$ cat src/rtl/ejector_if.sv
// Channel-side and local-side signals of the ejector, bundled for port connection.
// The slave modport is the ejector; the master modport is whoever drives the channels and the core.
interface ejector_if;
    logic [9:0] eastad;
    logic [9:0] westad;
    logic [9:0] northad;
    logic [9:0] southad;
    logic [9:0] ead;
    logic [9:0] wad;
    logic [9:0] nad;
    logic [9:0] sad;
    logic [9:0] local_data;
    logic       local_valid;
    logic       local_ready;
    logic [7:0] stall_cnt;

    modport slave (
        input  eastad, westad, northad, southad, local_ready,
        output ead, wad, nad, sad, local_data, local_valid, stall_cnt
    );

    modport master (
        output eastad, westad, northad, southad, local_ready,
        input  ead, wad, nad, sad, local_data, local_valid, stall_cnt
    );
endinterface

$ cat src/rtl/ejector.sv
// Network node ejector: removes at most one flit per cycle addressed to this node into a
// 4-entry buffer (round-robin over channels) and forwards every other flit after one register stage.
module ejector #(
    parameter logic [2:0] LOCAL_ROW  = 3'd4,
    parameter logic [2:0] LOCAL_COL  = 3'd4,
    parameter int         FIFO_DEPTH = 4
) (
    input  logic     clk,
    input  logic     rst_n,
    ejector_if.slave bus
);

    localparam logic [2:0] FULL_CNT = 3'(FIFO_DEPTH);

    function automatic logic [7:0] sat_inc8(input logic [7:0] v);
        return (v == 8'hFF) ? v : v + 8'd1;
    endfunction

    function automatic logic is_local(input logic [9:0] f);
        return f[9] && (f[5:3] == LOCAL_ROW) && (f[2:0] == LOCAL_COL);
    endfunction

    logic [9:0] in_flit [4];
    logic [9:0] out_d   [4];
    logic [9:0] out_q   [4];
    logic [9:0] mem_q   [4];
    logic [3:0] hit;
    logic [1:0] idx;
    logic [1:0] sel;
    logic       found;
    logic       eject;
    logic       do_read;
    logic [9:0] wr_data;
    logic [1:0] ptr_d, ptr_q;
    logic [1:0] wr_ptr_d, wr_ptr_q;
    logic [1:0] rd_ptr_d, rd_ptr_q;
    logic [2:0] count_d, count_q;
    logic [7:0] stall_d, stall_q;

    assign in_flit[0] = bus.eastad;
    assign in_flit[1] = bus.westad;
    assign in_flit[2] = bus.northad;
    assign in_flit[3] = bus.southad;

    always_comb begin
        for (int i = 0; i < 4; i++) begin
            hit[i] = is_local(in_flit[i]);
        end
    end

    // Round-robin search starting at ptr; first local-destined channel wins.
    always_comb begin
        idx   = '0;
        sel   = ptr_q;
        found = 1'b0;
        for (int k = 0; k < 4; k++) begin
            idx = ptr_q + 2'(k);
            if (!found && hit[idx]) begin
                found = 1'b1;
                sel   = idx;
            end
        end
    end

    // Full test uses the pre-edge count, so a same-cycle read never frees a slot.
    assign eject   = found && (count_q < FULL_CNT);
    assign do_read = (count_q != 3'd0) && bus.local_ready;
    assign wr_data = in_flit[sel];

    always_comb begin
        for (int i = 0; i < 4; i++) begin
            out_d[i] = (eject && (sel == 2'(i))) ? 10'b0 : in_flit[i];
        end
        ptr_d    = eject ? sel + 2'd1 : ptr_q;
        wr_ptr_d = eject ? wr_ptr_q + 2'd1 : wr_ptr_q;
        rd_ptr_d = do_read ? rd_ptr_q + 2'd1 : rd_ptr_q;
        count_d  = count_q + 3'(eject) - 3'(do_read);
        stall_d  = ((|hit) && (count_q == FULL_CNT)) ? sat_inc8(stall_q) : stall_q;
    end

    always_ff @(posedge clk or negedge rst_n) begin
        if (!rst_n) begin
            for (int i = 0; i < 4; i++) begin
                out_q[i] <= 10'b0;
            end
            ptr_q    <= 2'd0;
            wr_ptr_q <= 2'd0;
            rd_ptr_q <= 2'd0;
            count_q  <= 3'd0;
            stall_q  <= 8'd0;
        end else begin
            for (int i = 0; i < 4; i++) begin
                out_q[i] <= out_d[i];
            end
            ptr_q    <= ptr_d;
            wr_ptr_q <= wr_ptr_d;
            rd_ptr_q <= rd_ptr_d;
            count_q  <= count_d;
            stall_q  <= stall_d;
        end
    end

    // Buffer storage needs no reset: it is only visible while count is non-zero.
    always_ff @(posedge clk) begin
        if (eject) begin
            mem_q[wr_ptr_q] <= wr_data;
        end
    end

    assign bus.ead         = out_q[0];
    assign bus.wad         = out_q[1];
    assign bus.nad         = out_q[2];
    assign bus.sad         = out_q[3];
    assign bus.local_valid = (count_q != 3'd0);
    assign bus.local_data  = (count_q != 3'd0) ? mem_q[rd_ptr_q] : 10'b0;
    assign bus.stall_cnt   = stall_q;

endmodule

$ cat src/flat_wrapper.sv
// flat-port wrapper written by rule: the top's interface ports become plain ports
module ejector_flat 
#(
    parameter logic [2:0] LOCAL_ROW  = 3'd4,
    parameter logic [2:0] LOCAL_COL  = 3'd4,
    parameter int         FIFO_DEPTH = 4
)
  (clk, rst_n, bus_eastad, bus_westad, bus_northad, bus_southad, bus_local_ready, bus_ead, bus_wad, bus_nad, bus_sad, bus_local_data, bus_local_valid, bus_stall_cnt);
  ejector_if bus_i ();
  input  logic clk;
  input  logic rst_n;
  input wire logic [$bits(bus_i.eastad)-1:0] bus_eastad;
  input wire logic [$bits(bus_i.westad)-1:0] bus_westad;
  input wire logic [$bits(bus_i.northad)-1:0] bus_northad;
  input wire logic [$bits(bus_i.southad)-1:0] bus_southad;
  input wire logic [$bits(bus_i.local_ready)-1:0] bus_local_ready;
  output wire logic [$bits(bus_i.ead)-1:0] bus_ead;
  output wire logic [$bits(bus_i.wad)-1:0] bus_wad;
  output wire logic [$bits(bus_i.nad)-1:0] bus_nad;
  output wire logic [$bits(bus_i.sad)-1:0] bus_sad;
  output wire logic [$bits(bus_i.local_data)-1:0] bus_local_data;
  output wire logic [$bits(bus_i.local_valid)-1:0] bus_local_valid;
  output wire logic [$bits(bus_i.stall_cnt)-1:0] bus_stall_cnt;
  assign bus_i.eastad = bus_eastad;
  assign bus_i.westad = bus_westad;
  assign bus_i.northad = bus_northad;
  assign bus_i.southad = bus_southad;
  assign bus_i.local_ready = bus_local_ready;
  assign bus_ead = bus_i.ead;
  assign bus_wad = bus_i.wad;
  assign bus_nad = bus_i.nad;
  assign bus_sad = bus_i.sad;
  assign bus_local_data = bus_i.local_data;
  assign bus_local_valid = bus_i.local_valid;
  assign bus_stall_cnt = bus_i.stall_cnt;
  ejector #(.LOCAL_ROW(LOCAL_ROW), .LOCAL_COL(LOCAL_COL), .FIFO_DEPTH(FIFO_DEPTH)) u_core (.clk(clk), .rst_n(rst_n), .bus(bus_i));
endmodule
$ cat config.mk
export PLATFORM = asap7
export DESIGN_NAME = ejector_flat
export DESIGN_NICKNAME = d
export VERILOG_FILES = /design/src/rtl/ejector_if.sv /design/src/rtl/ejector.sv /design/src/flat_wrapper.sv
export SDC_FILE = /design/constraint.sdc
export NUM_CORES = 1
export LEC_CHECK = 0
export BUFFER_PORTS_ARGS = -buffer_cell BUFx2_ASAP7_75t_R
export CORE_MARGIN = 1
export CORE_UTILIZATION = 50
export CORNER = BC
export DETAILED_ROUTE_END_ITERATION = 16
export PLACE_DENSITY = 0.77
export REMOVE_ABC_BUFFERS = 1
export SYNTH_ARGS = -nofsm -noshare
export SYNTH_HDL_FRONTEND = slang
export SYNTH_SLANG_ARGS = --single-unit
$ cat constraint.sdc
# times in ps, capacitances in fF
create_clock -name clk -period 230 [get_ports clk]
set_clock_uncertainty 5 [all_clocks]
set_input_delay 0 -clock clk [delete_from_list [all_inputs] [get_ports clk]]
set_output_delay 0 -clock clk [all_outputs]
set_load 10 [all_outputs]
==> qor.csv <==
stage,metric,value,unit
setup_path,crit_type,reg2reg,
synth,ys_seq_area_share,51.0,%
detailed_routing,wire_per_inst,1.97,µm
detailed_routing,drt_iter0_drc,111,
timing,setup_viol,3,
floorplan,ios,102,
status,outcome,finished with violations,
status,violations,setup timing,
cts,cts_buffers,9,
detailed_routing,first_pass_iters,4,
synth,ys.flop_type,DFFASRHQNx1,
setup_path,critical_path.startpoint,u_core.ptr_q[1],
place,io_buffers,101,
layout,syn_to_final_growth,42.1,%
detailed_routing,final_antenna_net_count,0,
floorplan,core,129,µm²
setup_path,required,266,ps
synth,synthesis.area,65.3,µm²
timing,whs,2.26,ps
global_route,grt_overflow,0,
pwr,peakVddDrop,0.00803,V
timing,layout_setup_ws,-0.364,ps
min_path,holdCritPathClass,in2reg,
timing,final_hold_viol_count,0,
timing,tightest_slew,112,ps
synth,synth-async-reset-ratio,58.8,%
detailed_routing,route.detailed.drc,0,
synth,synth-seq-cells,97,
timing,relSlewSlack,65.0,%
run,cap_violations,0,
detailed_routing,routed_via_density,6.32,
timing,fmax,4340,MHz
synth,synth_common_cells,"INVx1 (83), AND2x2 (57), DFFASRHQNx1 (57), DFFHQNx1 (40), NAND2x1 (39)",
cts,root_buffer,BUFx4,
setup_path,crit_arrival,267,ps
setup_path,worst-path-max-fanout,7,
pwr,power_density,25500,mW/mm²
synth,synth_cells,451,
place,dp_hpwl,950,µm
cts,clock_latency,50,ps
layout,final_cells,894,
setup_path,crit_chain,INVx1 -> OR5x1 -> AO22x2 -> AOI22x1 -> BUFx3 -> AND3x1 -> AO21x2 -> AO211x2,
synth,synth.area.top_cells,"DFFASRHQNx1 (33%), DFFHQNx1 (18%), AND2x2 (7.6%)",
place,place.gp.congestion,0.574,
cts,path_clk_slew,22,ps
detailed_routing,dr_total_vias,5654,
setup_path,critPathMaxStageDelay,45,ps
synth,synth_most_common_cell,INVx1,
detailed_routing,wirelength,1760,µm
cts,cts_tree,built,
setup_path,slowest_stage,DFFASRHQNx1,
setup_path,start_kind,register,
timing,final_max_slew_viol_count,0,
cts,cts_buffer_depth,2,
min_path,hp-start,bus_local_ready,
global_route,grtUsageTotal,10.5,%
floorplan,die-area,180,µm²
floorplan,start_util,50.5,%
synth,yosys.area.top_type,DFFASRHQNx1,
global_route,grt_pass1_wl,2400,µm
setup_path,endpoint_kind,register,
global_route,grt_max_degree,42,
layout,n_fill_cell,518,
timing,min_period_over_period,100,%
synth,synthesis.area_per_instance,0.145,µm²
setup_path,cp_num_buf_inv,2,
place,place_inst,692,
synth,synth_cell_types,36,
timing,layout_min_cycle_time,230,ps
floorplan,dieHeight,13.4,µm
cts,cts_max_level,3,
synth,yosysTopAreaCellShare,33.1,%
global_route,grt_pass1_vias,5145,
setup_path,crit_family,compound AO/OA/AOI/OAI gates,
cts,cts.sinks,97,
setup_path,reg2reg_from,u_core.ptr_q[1],
floorplan,die_w,13.4,µm
layout,layout.nets,849,
floorplan,rows,42,
layout,final_layout_size_suffix_gt1_share,55.1,%
synth,ys_warn_count,1,
pwr,p_leak,51.0,nW
layout,antenna_cells,0,
[worst min-delay path: stages]
cell,delay [ps]
BUFx2,10
BUFx2,11
BUFx2,12
AND2x2,17
XNOR2x2,19
[per-layer routing]
| metal | global-route usage [%] | routed length (µm) | vias to the layer above |
|---|---|---|---|
| M1 | - | - | 2103 |
| M2 | 19.0 | 497 | 2925 |
| M3 | 23.6 | 957 | 519 |
| M4 | 3.77 | 211 | 107 |
| M5 | 4.78 | 93 | 0 |
| M6 | 0 | 0 | 0 |
| M7 | 0 | 0 | - |
[through the flow]
step	power, W	utilization, %	setup TNS, ps	area (µm²)	setup slack, ps
6_report	0.00236	71.8	-0.750	92.8	-0.364
5_1_grt	0.00242	71.8	-23.8	92.8	-3.33
4_1_cts	0.00232	69.3	0	89.5	5.18
3_5_place_dp	0.00196	60.1	0	77.7	6.96
3_3_place_gp	0.00195	60.1	0	77.7	11.6
2_1_floorplan	0.00174	-	-201	66.7	-24.7
[sequential cells by signal (all words and copies together) (netlist names)]
signal,count
u_core.bus.nad,10
u_core.wr_ptr_q,2
u_core.mem_q,40
u_core.bus.stall_cnt,8
u_core.count_q,3
u_core.bus.wad,10
u_core.bus.sad,10
u_core.bus.ead,10
u_core.ptr_q,2
u_core.rd_ptr_q,2
[where the power goes]
group | leakage [nW] | switching [W] | internal, W
Sequential | 12.6 | 0.0000788 | 0.000747
Combinational | 37.5 | 0.000681 | 0.000523
Clock | 1.01 | 0.000215 | 0.000119
[worst paths after layout]
path	to	slack, ps	cells after the start
worst max-delay path	u_core.mem_q[2][7]	-0.4	8
worst min-delay path	u_core.rd_ptr_q[0]	2	5
worst max register to register	u_core.mem_q[2][7]	-0.4	8
worst min register to register	u_core.mem_q[2][9]	30	1
max in group asynchronous	u_core.bus.stall_cnt[6]	172	6
min in group asynchronous	u_core.bus.wad[3]	10	6
[layout by cell type (no fill, tap or decap), drive strengths merged, types with 2 or more instances in the layout]
master / instances
AND2: 57
AND3: 18
AND5: 4
AO21: 9
AO211: 10
AO22: 3
AO221: 4
AO222: 2
AO32: 3
AOI22: 2
BUF: 313
DFFASRHQN: 57
DFFHQN: 40
INV: 87
NAND2: 40
NOR2: 24
OA21: 15
OA211: 20
OR2: 5
OR3: 12
OR4: 5
OR5: 4
TIEHI: 57
XNOR2: 12
[kinds of logic after synthesis]
| logic type | share of synthesized area [%] |
|---|---|
| other | 0.0670 |
| AO/OA/AOI/OAI | 14.5 |
| AND/OR/NAND/NOR | 23.9 |
| buffers and inverters | 7.17 |
| flip-flops | 51.0 |
| adder cells (fa/ha/maj) | 0.514 |
| XOR/XNOR | 2.95 |
[layout make-up]
cell class	instances	area [µm²]	share of cell area, %
clock buffers	12	1.14	1.23
clock inverters	4	0.292	0.314
inverters	83	3.63	3.91
multi-input cells	256	27.3	29.4
flip-flops and latches	97	33.3	35.9
well taps	84	2.45	2.64
tie cells	57	2.49	2.69
repair buffers	301	22.2	23.9
[what timing repair did]
action                     in CTS  in global routing
setup endpoints to repair       0                 17
hold endpoints to repair      113                 20
setup buffers                   0                  1
hold buffers                  142                 43
resized for setup               0                  3
No activity file was read; power rests on OpenSTA's default activity.
